## config.mk

```make
export PLATFORM = asap7
export DESIGN_NAME = mem_access_stage
export DESIGN_NICKNAME = d
export VERILOG_FILES = /design/src/rtl/mem_access_stage.sv
export SDC_FILE = /design/constraint.sdc
export NUM_CORES = 1
export LEC_CHECK = 0
export ABC_AREA = 1
export CAP_MARGIN = 15
export CORE_ASPECT_RATIO = 1.1
export CORE_MARGIN = 2
export CORE_UTILIZATION = 31
export CORNER = TC
export CTS_CLUSTER_DIAMETER = 25
export DETAILED_ROUTE_END_ITERATION = 8
export DONT_BUFFER_PORTS = 1
export GPL_TIMING_DRIVEN = 0
export MAX_ROUTING_LAYER = M5
export PLACE_DENSITY_LB_ADDON = 0.25
export SETUP_SLACK_MARGIN = 5.0
export SLEW_MARGIN = 30
export SYNTH_ARGS = -nofsm -noshare
export SYNTH_HDL_FRONTEND = slang
export SYNTH_SLANG_ARGS = --single-unit
export TNS_END_PERCENT = 20
```

## constraint.sdc

```tcl
# times in ps, capacitances in fF
create_clock -name i_clk -period 390 [get_ports i_clk]
set_input_delay 78 -clock i_clk [delete_from_list [all_inputs] [get_ports i_clk]]
set_output_delay 78 -clock i_clk [all_outputs]
set_load 10 [all_outputs]
```

## src/rtl/mem_access_stage.sv

```systemverilog
`default_nettype none
// +----------------------------------------------------------------------------+
// | Module      : mem_access_stage                                             |
// | Description : RISC-V MEM stage. Issues loads/stores on a single-outstanding|
// |               valid/ready bus, aligns and extends load data, stalls the    |
// |               front of the pipe while waiting, and registers MEM/WB.       |
// | Revision    : 1.0 - initial release                                        |
// +----------------------------------------------------------------------------+
module mem_access_stage #(
  parameter int unsigned TIMEOUT = 16
) (
  input  logic        i_clk,
  input  logic        i_rst_n,          // active-high despite the name
  input  logic [31:0] i_alu_result_MEM,
  input  logic [31:0] i_dataB_MEM,
  input  logic [2:0]  i_funct3_MEM,
  input  logic [4:0]  i_addr_des_MEM,
  input  logic [31:0] i_pc_plus4_MEM,
  input  logic        i_reg_write_MEM,
  input  logic        i_mem_write_MEM,
  input  logic [1:0]  i_result_src_MEM,
  output logic        o_bus_req,
  output logic        o_bus_we,
  output logic [31:0] o_bus_addr,
  output logic [3:0]  o_bus_be,
  output logic [31:0] o_bus_wdata,
  input  logic        i_bus_ready,
  input  logic [31:0] i_bus_rdata,
  output logic        o_stall_MEM,
  output logic [31:0] o_alu_result_WB,
  output logic [31:0] o_read_data_WB,
  output logic [31:0] o_pc_plus4_WB,
  output logic [4:0]  o_addr_des_WB,
  output logic        o_reg_write_WB,
  output logic [1:0]  o_result_src_WB,
  output logic        o_fault_WB
);

  typedef enum logic [0:0] {
    S_IDLE = 1'b0,
    S_WAIT = 1'b1
  } state_t;

  // Last wait-counter value before the access is abandoned.
  localparam logic [7:0] c_CNT_LAST = 8'(TIMEOUT - 1);

  state_t      r_state;
  state_t      w_state_nxt;
  logic [7:0]  r_cnt;
  logic [7:0]  w_cnt_nxt;

  logic        w_is_store;
  logic        w_is_load;
  logic        w_access;
  logic        w_f3_legal;
  logic        w_misaligned;
  logic        w_fault_acc;
  logic        w_legal_acc;
  logic        w_abort;
  logic [3:0]  w_be;
  logic [31:0] w_wdata;
  logic [31:0] w_lane;
  logic [31:0] w_load_ext;

  // A store wins if both store and load-select are present.
  assign w_is_store = i_mem_write_MEM;
  assign w_is_load  = ~i_mem_write_MEM & (i_result_src_MEM == 2'b01);
  assign w_access   = w_is_store | w_is_load;

  // Legal funct3 encodings differ between loads and stores.
  always_comb begin
    w_f3_legal = 1'b0;
    case (i_funct3_MEM)
      3'b000, 3'b001, 3'b010: w_f3_legal = 1'b1;
      3'b100, 3'b101:         w_f3_legal = w_is_load;
      default:                w_f3_legal = 1'b0;
    endcase
  end

  assign w_misaligned = ((i_funct3_MEM[1:0] == 2'b01) & i_alu_result_MEM[0]) |
                        ((i_funct3_MEM[1:0] == 2'b10) & (i_alu_result_MEM[1:0] != 2'b00));

  assign w_fault_acc = w_access & ~(w_f3_legal & ~w_misaligned);
  // Reset masks the request so nothing escapes while the pipe is being cleared.
  assign w_legal_acc = w_access & w_f3_legal & ~w_misaligned & ~i_rst_n;

  // Byte enables and lane-replicated store data from size and address offset.
  always_comb begin
    w_be    = 4'b1111;
    w_wdata = i_dataB_MEM;
    case (i_funct3_MEM[1:0])
      2'b00: begin
        w_be    = 4'b0001 << i_alu_result_MEM[1:0];
        w_wdata = {4{i_dataB_MEM[7:0]}};
      end
      2'b01: begin
        w_be    = 4'b0011 << i_alu_result_MEM[1:0];
        w_wdata = {2{i_dataB_MEM[15:0]}};
      end
      default: begin
        w_be    = 4'b1111;
        w_wdata = i_dataB_MEM;
      end
    endcase
  end

  // Bring the addressed lane down to bit 0, then sign/zero extend.
  assign w_lane = i_bus_rdata >> {i_alu_result_MEM[1:0], 3'b000};

  always_comb begin
    w_load_ext = w_lane;
    case (i_funct3_MEM)
      3'b000:  w_load_ext = {{24{w_lane[7]}},  w_lane[7:0]};
      3'b001:  w_load_ext = {{16{w_lane[15]}}, w_lane[15:0]};
      3'b100:  w_load_ext = {24'h000000, w_lane[7:0]};
      3'b101:  w_load_ext = {16'h0000,   w_lane[15:0]};
      default: w_load_ext = w_lane;
    endcase
  end

  // Next-state and wait counter; abort flags the cycle the wait budget runs out.
  always_comb begin
    w_state_nxt = r_state;
    w_cnt_nxt   = r_cnt;
    w_abort     = 1'b0;
    case (r_state)
      S_IDLE: begin
        if (w_legal_acc & ~i_bus_ready) begin
          w_state_nxt = S_WAIT;
          w_cnt_nxt   = 8'd1;
        end
      end
      S_WAIT: begin
        if (~w_legal_acc | i_bus_ready) begin
          w_state_nxt = S_IDLE;
          w_cnt_nxt   = 8'd0;
        end else if (r_cnt == c_CNT_LAST) begin
          w_abort     = 1'b1;
          w_state_nxt = S_IDLE;
          w_cnt_nxt   = 8'd0;
        end else begin
          w_cnt_nxt   = r_cnt + 8'd1;
        end
      end
      default: begin
        w_state_nxt = S_IDLE;
        w_cnt_nxt   = 8'd0;
      end
    endcase
  end

  // State register and wait counter.
  always_ff @(posedge i_clk or posedge i_rst_n) begin
    if (i_rst_n) begin
      r_state <= S_IDLE;
      r_cnt   <= 8'd0;
    end else begin
      r_state <= w_state_nxt;
      r_cnt   <= w_cnt_nxt;
    end
  end

  assign o_bus_req   = w_legal_acc;
  assign o_bus_we    = w_is_store;
  assign o_bus_addr  = {i_alu_result_MEM[31:2], 2'b00};
  assign o_bus_be    = w_be;
  assign o_bus_wdata = w_wdata;
  assign o_stall_MEM = w_legal_acc & ~i_bus_ready & ~w_abort;

  // MEM/WB register: bubble while stalled, otherwise retire the instruction.
  always_ff @(posedge i_clk or posedge i_rst_n) begin
    if (i_rst_n) begin
      o_alu_result_WB <= 32'h0;
      o_read_data_WB  <= 32'h0;
      o_pc_plus4_WB   <= 32'h0;
      o_addr_des_WB   <= 5'd0;
      o_reg_write_WB  <= 1'b0;
      o_result_src_WB <= 2'b00;
      o_fault_WB      <= 1'b0;
    end else if (o_stall_MEM) begin
      o_alu_result_WB <= 32'h0;
      o_read_data_WB  <= 32'h0;
      o_pc_plus4_WB   <= 32'h0;
      o_addr_des_WB   <= 5'd0;
      o_reg_write_WB  <= 1'b0;
      o_result_src_WB <= 2'b00;
      o_fault_WB      <= 1'b0;
    end else begin
      o_alu_result_WB <= i_alu_result_MEM;
      o_pc_plus4_WB   <= i_pc_plus4_MEM;
      o_addr_des_WB   <= i_addr_des_MEM;
      o_result_src_WB <= i_result_src_MEM;
      if (w_fault_acc | w_abort) begin
        o_read_data_WB <= 32'h0;
        o_reg_write_WB <= 1'b0;
        o_fault_WB     <= 1'b1;
      end else begin
        o_read_data_WB <= w_is_load ? w_load_ext : 32'h0;
        o_reg_write_WB <= i_reg_write_MEM & ~w_is_store;
        o_fault_WB     <= 1'b0;
      end
    end
  end

endmodule
`default_nettype wire

```

==> flow_summary.json, run 1 <==
{
  "status": "finished, final reports clean",
  "core_area_um2": 281,
  "cts_inserted_buffers": 17,
  "rsz0062_at_grt": "no",
  "critPathLaunch": "r_cnt[5]$_DFFE_PP0P_",
  "synth_warnings": 1,
  "grt_max_degree": 45,
  "min_from": "i_bus_ready",
  "required_ps": 312,
  "drive_above_1_share_pct": 36.5,
  "post-place-ws_ps": -16.2,
  "place.port_buffers": 0,
  "synth-async-reset-ratio_pct": 100,
  "critPathKind": "flip-flop to primary output",
  "hold_violations": 0,
  "syn_area_um2": 88.8,
  "syn-mean-instance-area_um2": 0.138,
  "grt_pass1_wl_mm": 3.62,
  "tightestPinTransition_ps": 112,
  "crit_arrival_ps": 289,
  "clk_latency_ps": 82,
  "period_needed_ps": 367,
  "r2r_slack_ps": 114,
  "path_common_cell": "OR3x1",
  "path_buf_inv": 2,
  "overflow": 0,
  "ys_seq_elements": 114,
  "drt_pass1_iterations": 4,
  "path_cells": "NAND2x1 > OR3x1 > OR3x1 > NAND2x2 > BUFx6f > INVx5",
  "finalSetupTns_ps": 0,
  "skew_ps": 4.51,
  "synth_cells": 643,
  "area.growth.synth_to_final_pct": 24.2,
  "initial_utilization_pct": 31.5,
  "cts-root-buf": "BUFx4",
  "finalPower_uw": 914,
  "top_usage_layer": "M3",
  "utilization_pct": 39.2,
  "m3_usage_pct": 12.3,
  "synth_fa_ha_area_share_pct": 0,
  "layout_common_cells": "132 x BUFx2, 131 x INVx1, 114 x DFFASRHQNx1, 114 x TIEHIx1, 86 x AND2x2",
  "postPlaceCellArea_um2": 98.7,
  "ant_nets": 0,
  "ys_types": 31,
  "finalSetupViolCount": 0,
  "end_kind": "primary output",
  "p_leak_uw": 0.0754,
  "relSlewSlack_pct": 64.9,
  "routed_via_density": 6.02,
  "die_w_um": 20.1,
  "grtUsageTotal_pct": 8.85,
  "h-tree-depth": 4,
  "drt-initial-drc-count": 204,
  "wl_mm": 2.54,
  "dieHeight_um": 21.7,
  "cts_tree": "built",
  "synth_comb_area_leader": "simple AND/OR/NAND/NOR gates",
  "reg2reg_from": "r_cnt[5]$_DFFE_PP0P_",
  "grt_use_m4_pct": 6.10,
  "die_area_um2": 438,
  "place.gp.congestion": 0.611,
  "io_pins": 319,
  "num_rows": 65,
  "cts_buffer_depth": 2,
  "cp_top_family": "simple AND/OR/NAND/NOR gates",
  "routedWlPerCell_um": 2.52,
  "cpPeakStageDelay_ps": 67,
  "period_share_pct": 94.2,
  "seq_area_frac_synth_pct": 48.7,
  "synthXorXnorAreaFrac_pct": 1.26,
  "slew_violations": 0,
  "synthFlopType": "DFFASRHQNx1",
  "n_antenna_cell": 0,
  "cts_sinks": 114,
  "final_common_cell": "BUFx2",
  "routed-via-count": 6047,
  "grt_pass1_vias": 5915,
  "cp_max_fo": 4,
  "powerDensity_mw_per_mm2": 8290,
  "synthSimpleGateAreaFrac_pct": 21.4,
  "fin_ws_ps": 22.8,
  "crit_slowest_cell": "DFFASRHQNx1",
  "peakVddDrop_mv": 4.43,
  "synth-compound-area-share_pct": 14.6,
  "drc": 0,
  "m2_usage_pct": 12.3,
  "startpoint_type": "flip-flop",
  "dp_hpwl_mm": 2.13,
  "min_path_type": "primary input to flip-flop",
  "fillers": 1430,
  "fin_nets": 1005,
  "fmax_mhz": 2720,
  "clk_pin_slew_worst_paths_ps": 13,
  "fin_area_um2": 110,
  "maxCapViolCount": 0
}
## stage by stage
stage / instances / hold WS [ps]
after detailed placement: 890 / 69.8
after global placement: 887 / 78.6
final: 1004 / 5.28
after CTS: 999 / 0.0515
after global routing: 1004 / 0.0516
after floorplan: 757 / 69.7
## routing by layer
layer | routed length, µm | part of all wire (%)
M2 | 811 | 32
M5 | 185 | 7.3
M3 | 1080 | 43
M4 | 455 | 18
M7 | 0 | 0
M6 | 0 | 0
## path summary, 6_finish.rpt
kind                                                 endpoint  cells after the start
worst min register to register           r_cnt[3]$_DFFE_PP0P_                      2
worst max register to register     o_addr_des_WB[3]$_DFF_PP0_                      7
min in group asynchronous                r_cnt[2]$_DFFE_PP0P_                      2
worst min-delay path                     o_fault_WB$_DFF_PP0_                      2
worst max-delay path                              o_stall_MEM                      6
max in group asynchronous       o_alu_result_WB[12]$_DFF_PP0_                      5
## cell families after synthesis
logic type | after synthesis
compound gates | 112
xor+xnor | 7
buf+inv | 212
flops | 114
other cells | 2
simple gates | 196
## timing repair
action	4_1_cts	5_1_grt
endpoints found under the hold margin	88	1
hold buffers	71	1
pin swaps	2	1
setup endpoints to repair	1	1
setup buffers	7	4
resized for setup	5	1
## cells in the mapped netlist, drive strengths merged, types with 5 or more instances
cell type	instances	area, µm²
INV	139	6.15
DFFASRHQN	114	43.2
AND2	105	10.3
BUF	73	6.25
AO21	61	5.34
NAND2	34	3.03
NOR2	32	3.03
AOI211	23	4.02
OR3	19	1.66
OAI21	10	1.17
AO221	8	1.17
XOR2	6	0.962
AOI21	5	0.583
## cell type report
type | instances | area, µm² | share of cell area [%]
sequential | 114 | 43.2 | 39.2
clock inverter | 6 | 0.481 | 0.437
tap | 130 | 3.79 | 3.44
buffer | 73 | 6.25 | 5.67
timing repair buffer | 86 | 7.29 | 6.61
inverter | 139 | 6.28 | 5.70
tie | 116 | 5.07 | 4.60
clock buffer | 25 | 4.78 | 4.34
multi-input combinational | 315 | 33.1 | 30.0
## state kept, by name, summed over array words and instances (netlist names)
register         count
o_result_src_WB      2
o_alu_result_WB     32
o_reg_write_WB       1
r_cnt                8
r_state              1
o_read_data_WB      32
o_fault_WB           1
o_pc_plus4_WB       32
o_addr_des_WB        5
## power by group
group	leakage, µW	switching, µW	internal (µW)	total (µW)
sequential	0.0189	5.37	262	268
combinational	0.0489	180	68.0	248
clock	0.00758	142	256	397
Note: power is estimated with default switching activity, not from simulation.
==> inputs of run 2 (changes only) <==
clock period = 410 ps   (was 390 ps; I/O delays follow)
==> run 2 against run 1 <==
  * Global-route usage barely moved
  * Sequential power fell by 5%
  * Combinational power fell by 5%
  * Critical path depth did not move
  * Non-clock buffer count fell by 9
  * Power fell by 4.9%
  * Clock power fell by 5%
  * Die area did not move
  * Via count fell by 1.0%
  * Critical path type unchanged
==> flow_summary.json, run 2 (synthesized netlist as in run 1, its figures left out) <==
{
  "ant_nets": 0,
  "period_needed_ps": 389,
  "finalSetupViolCount": 0,
  "routedWlPerCell_um": 2.53,
  "overflow": 0,
  "fmax_mhz": 2570,
  "top_regs": "o_alu_result_WB x32, o_pc_plus4_WB x32, o_read_data_WB x32",
  "cp_max_fo": 10,
  "fin_nets": 996,
  "postPlaceCellArea_um2": 98.7,
  "cts_tree": "built",
  "core_area_um2": 281,
  "fillers": 1418,
  "initial_utilization_pct": 31.5,
  "cts_inserted_buffers": 17,
  "area.growth.synth_to_final_pct": 23.3,
  "grtUsageTotal_pct": 8.81,
  "clk_pin_slew_worst_paths_ps": 13,
  "dieHeight_um": 21.7,
  "powerDensity_mw_per_mm2": 7940,
  "final_cell_count_no_fill": 995,
  "rsz0062_at_grt": "no",
  "io_pins": 319,
  "drt-initial-drc-count": 189,
  "required_ps": 328,
  "relSlewSlack_pct": 64.9,
  "grt_pass1_wl_mm": 3.60,
  "critPathKind": "flip-flop to primary output",
  "place.port_buffers": 0,
  "cts_buffer_depth": 2,
  "placed_cells": 890,
  "grt_max_degree": 45,
  "h-tree-depth": 4,
  "slew_violations": 0,
  "routed-via-count": 5985,
  "dp_hpwl_mm": 2.13,
  "routed_via_density": 6.02,
  "drive_above_1_share_pct": 35.6,
  "num_rows": 65,
  "cts_sinks": 114,
  "wl_mm": 2.52,
  "grt_pass1_vias": 5875,
  "wirelength_m2_um": 808,
  "die_w_um": 20.1,
  "crit_arrival_ps": 307,
  "dr_wl_m4_um": 456,
  "peakVddDrop_mv": 4.21,
  "swShare_pct": 35.9,
  "maxCapViolCount": 0,
  "place.gp.congestion": 0.611,
  "startpoint_type": "flip-flop",
  "clk_latency_ps": 82,
  "finalSetupTns_ps": 0,
  "status": "finished, final reports clean",
  "final_common_cell": "INVx1",
  "die_area_um2": 438,
  "drc": 0,
  "wl_m3_mm": 1.07,
  "fin_area_um2": 109,
  "p_int_uw": 557,
  "switching_power_uw": 312,
  "end_kind": "primary output",
  "clockPowerShare_pct": 43.5,
  "tightestPinTransition_ps": 112,
  "layout_common_cells": "133 x INVx1, 130 x BUFx2, 114 x DFFASRHQNx1, 114 x TIEHIx1, 86 x AND2x2",
  "min_path_type": "primary input to flip-flop",
  "period_share_pct": 94.9,
  "cts-root-buf": "BUFx4",
  "p_leak_uw": 0.0736,
  "hold_violations": 0,
  "drt_pass1_iterations": 5,
  "power_frac_seq_pct": 29.3,
  "skew_ps": 4.50,
  "routed.top_layer": "M5",
  "finalPower_uw": 869,
  "comb_power_share_pct": 27.1,
  "n_antenna_cell": 0
}
-- run 2: final timing paths --
kind                                      start                            end  slack, ps  depth (start not counted)
setup / recovery           r_cnt[4]$_DFFE_PP0P_                    o_stall_MEM         21                          6
hold / removal                  i_reg_write_MEM       o_reg_write_WB$_DFF_PP0_          7                          2
setup reg to reg           r_cnt[4]$_DFFE_PP0P_     o_addr_des_WB[3]$_DFF_PP0_        130                          7
hold reg to reg               r_state$_DFF_PP0_           r_cnt[3]$_DFFE_PP0P_         73                          2
max in group asynchronous               i_rst_n  o_alu_result_WB[12]$_DFF_PP0_        267                          5
min in group asynchronous               i_rst_n           r_cnt[2]$_DFFE_PP0P_         10                          2
-- run 2: routing by layer --
metal / track usage, % / up-vias
M5: 3.21 / 0
M3: 12.1 / 516
M4: 6.12 / 152
M1: - / 2209
M2: 12.2 / 3108
M7: - / -
M6: - / 0
-- run 2: cell type report --
cell class | count | area, µm² | area share (%)
clock inverter | 6 | 0.481 | 0.440
buffer | 73 | 6.25 | 5.72
clock buffer | 25 | 4.78 | 4.37
tie | 116 | 5.07 | 4.64
tap | 130 | 3.79 | 3.46
sequential | 114 | 43.2 | 39.5
inverter | 139 | 6.23 | 5.69
multi-input combinational | 315 | 33.1 | 30.2
timing repair buffer | 77 | 6.53 | 5.97
-- run 2: metrics by stage --
stage               hold WS, ps  setup slack, ps  util [%]
floorplan                  69.7             23.1         -
global placement           78.6            -65.8      34.7
detailed placement         73.8            -4.17      35.1
CTS                      0.0845             9.16      38.8
global route               1.67             6.09      38.9
finish                     6.96             21.0      38.9
-- run 2: repair_timing --
| action | 4_1_cts | 5_1_grt |
|---|---|---|
| setup buffers | 3 | 1 |
| endpoints found under the setup margin | 1 | 1 |
| gates resized for setup | 2 | 0 |
| pin swaps | 2 | 1 |
| hold buffers | 69 | 1 |
| hold endpoints to repair | 86 | 1 |
-- run 2: critical path: stages, from the launching register on --
cell	delay (ps)
DFFASRHQNx1	61
INVx1	20
OR3x1	36
OR3x1	39
NAND2x2	18
BUFx6f	26
INVx3	21
-- run 2: power by group through the flow --
stage               clock, µW  sequential, µW  combinational, µW
floorplan                   0             261                204
global placement            0             262                218
detailed placement          0             260                222
CTS                       386             255                238
global route              397             255                244
finish                    378             255                236
==> inputs of run 3 (changes only) <==
RECOVER_POWER = 50   (was unset)
==> run 3 against run 2 <==
  * Non-clock buffer count stayed put
  * Wire length about the same
  * First-iteration DRC count grew 9.0%
==> flow_summary.json, run 3 (synthesized netlist as in run 1, its figures left out) <==
{
  "grt_pass1_vias": 5875,
  "ant_nets": 0,
  "place.port_buffers": 0,
  "path_cells": "INVx1 > OR3x1 > OR3x1 > NAND2x2 > BUFx6f > INVx3",
  "drc": 0,
  "place.gp.congestion": 0.611,
  "initial_utilization_pct": 31.5,
  "final_common_cell": "INVx1",
  "area.growth.synth_to_final_pct": 21.3,
  "maxCapViolCount": 0,
  "drt-initial-drc-count": 206,
  "hold_depth": 2,
  "crit_arrival_ps": 303,
  "core_area_um2": 281,
  "routed-via-count": 5978,
  "final_cell_count_no_fill": 995,
  "r2r_slack_ps": 129,
  "cts_inserted_buffers": 17,
  "reg2reg_from": "r_cnt[4]$_DFFE_PP0P_",
  "drive_above_1_share_pct": 35.0,
  "layout_common_cells": "136 x INVx1, 135 x BUFx2, 114 x DFFASRHQNx1, 114 x TIEHIx1, 94 x AND2x2",
  "rsz0062_at_grt": "no",
  "startpoint_type": "flip-flop",
  "h-tree-depth": 4,
  "tightestPinTransition_ps": 199,
  "io_pins": 319,
  "dieHeight_um": 21.7,
  "critPathKind": "flip-flop to primary output",
  "min_from": "i_reg_write_MEM",
  "die_w_um": 20.1,
  "hold_path_end": "o_reg_write_WB$_DFF_PP0_",
  "clk_pin_slew_worst_paths_ps": 13,
  "num_rows": 65,
  "grt_pass1_wl_mm": 3.60,
  "path_common_cell": "OR3x1",
  "end_kind": "primary output",
  "finalPower_uw": 862,
  "cpPeakStageDelay_ps": 61,
  "period_needed_ps": 385,
  "n_antenna_cell": 0,
  "powerDensity_mw_per_mm2": 8010,
  "rr_worst_depth": 7,
  "p_leak_uw": 0.0709,
  "fmax_mhz": 2600,
  "dp_hpwl_mm": 2.13,
  "routed_via_density": 6.01,
  "reg2reg_to": "o_addr_des_WB[3]$_DFF_PP0_",
  "top_regs": "o_alu_result_WB x32, o_pc_plus4_WB x32, o_read_data_WB x32",
  "cp_max_fo": 10,
  "fin_nets": 996,
  "grt_max_degree": 45,
  "drt_pass1_iterations": 4,
  "slew_violations": 0,
  "placed_cells": 890,
  "period_share_pct": 93.9,
  "peakVddDrop_mv": 4.21,
  "overflow": 0,
  "relSlewSlack_pct": 37.9,
  "die_area_um2": 438,
  "cts-root-buf": "BUFx4",
  "clk_latency_ps": 82,
  "routedWlPerCell_um": 2.54,
  "cts_tree": "built",
  "min_path_type": "primary input to flip-flop",
  "hold_violations": 0,
  "finalSetupViolCount": 0,
  "status": "finished, final reports clean",
  "wl_mm": 2.52,
  "grtUsageTotal_pct": 8.81,
  "required_ps": 328,
  "cts_buffer_depth": 2,
  "crit_slowest_cell": "DFFASRHQNx1",
  "cts_sinks": 114,
  "skew_ps": 4.51,
  "utilization_pct": 38.2
}
-- run 3: through the flow --
| stage | setup WS [ps] | setup TNS (ps) | hold slack (ps) | area (µm²) |
|---|---|---|---|---|
| after floorplan | 23.1 | 0 | 69.7 | 93.7 |
| after global placement | -65.8 | -6870 | 78.6 | 97.5 |
| after detailed placement | -4.17 | -4.17 | 73.8 | 98.7 |
| after CTS | 9.16 | 0 | 0.0845 | 109 |
| after global routing | 10.7 | 0 | 1.75 | 108 |
| final | 25.0 | 0 | 7.05 | 108 |
-- run 3: cell type report --
type	instances	area (µm²)
clock buffer	25	4.78
buffer	73	6.11
multi-input combinational	315	32.4
tie	116	5.07
fill	1428	174
timing repair buffer	77	5.67
sequential	114	43.2
clock inverter	6	0.481
tap	130	3.79
inverter	139	6.14
-- run 3: layer usage --
metal / up-vias / wire (µm) / track usage (%)
M1: 2210 / - / -
M2: 3104 / 810 / 12.2
M3: 512 / 1070 / 12.1
M4: 152 / 453 / 6.12
M5: 0 / 190 / 3.21
M6: 0 / 0 / -
M7: - / 0 / -
-- run 3: what timing repair did --
action,in CTS,in global routing
pin swaps,2,1
setup buffers,3,1
endpoints found under the hold margin,86,1
gates resized for setup,2,0
endpoints found under the setup margin,1,1
hold buffers,69,1
-- run 3: power breakdown --
| group | switching, µW | total [µW] | internal (µW) |
|---|---|---|---|
| registers | 5.11 | 255 | 250 |
| logic | 170 | 229 | 59.5 |
| clock network | 135 | 378 | 243 |
| total | 310 | 862 | 552 |
-- run 3: how the worst max path moves through the flow --
stage                                    end  slack (ps)  cells past startpoint            startpoint
2_1_floorplan     o_addr_des_WB[0]$_DFF_PP0_          23                      1               i_rst_n
3_3_place_gp   o_alu_result_WB[12]$_DFF_PP0_         -66                      1               i_rst_n
3_5_place_dp                     o_stall_MEM          -4                      9   i_alu_result_MEM[0]
4_1_cts                          o_stall_MEM           9                      6  r_cnt[0]$_DFFE_PP0P_
5_1_grt                          o_stall_MEM          11                      6  r_cnt[4]$_DFFE_PP0P_
6_report                         o_stall_MEM          25                      6  r_cnt[4]$_DFFE_PP0P_
-- run 3: worst max-delay path, delay by kind of cell (launching register included) --
| family | cells | cell delay (ps) |
|---|---|---|
| AND/OR/NAND/NOR | 3 | 93 |
| flip-flops | 1 | 61 |
| buffers and inverters | 3 | 63 |
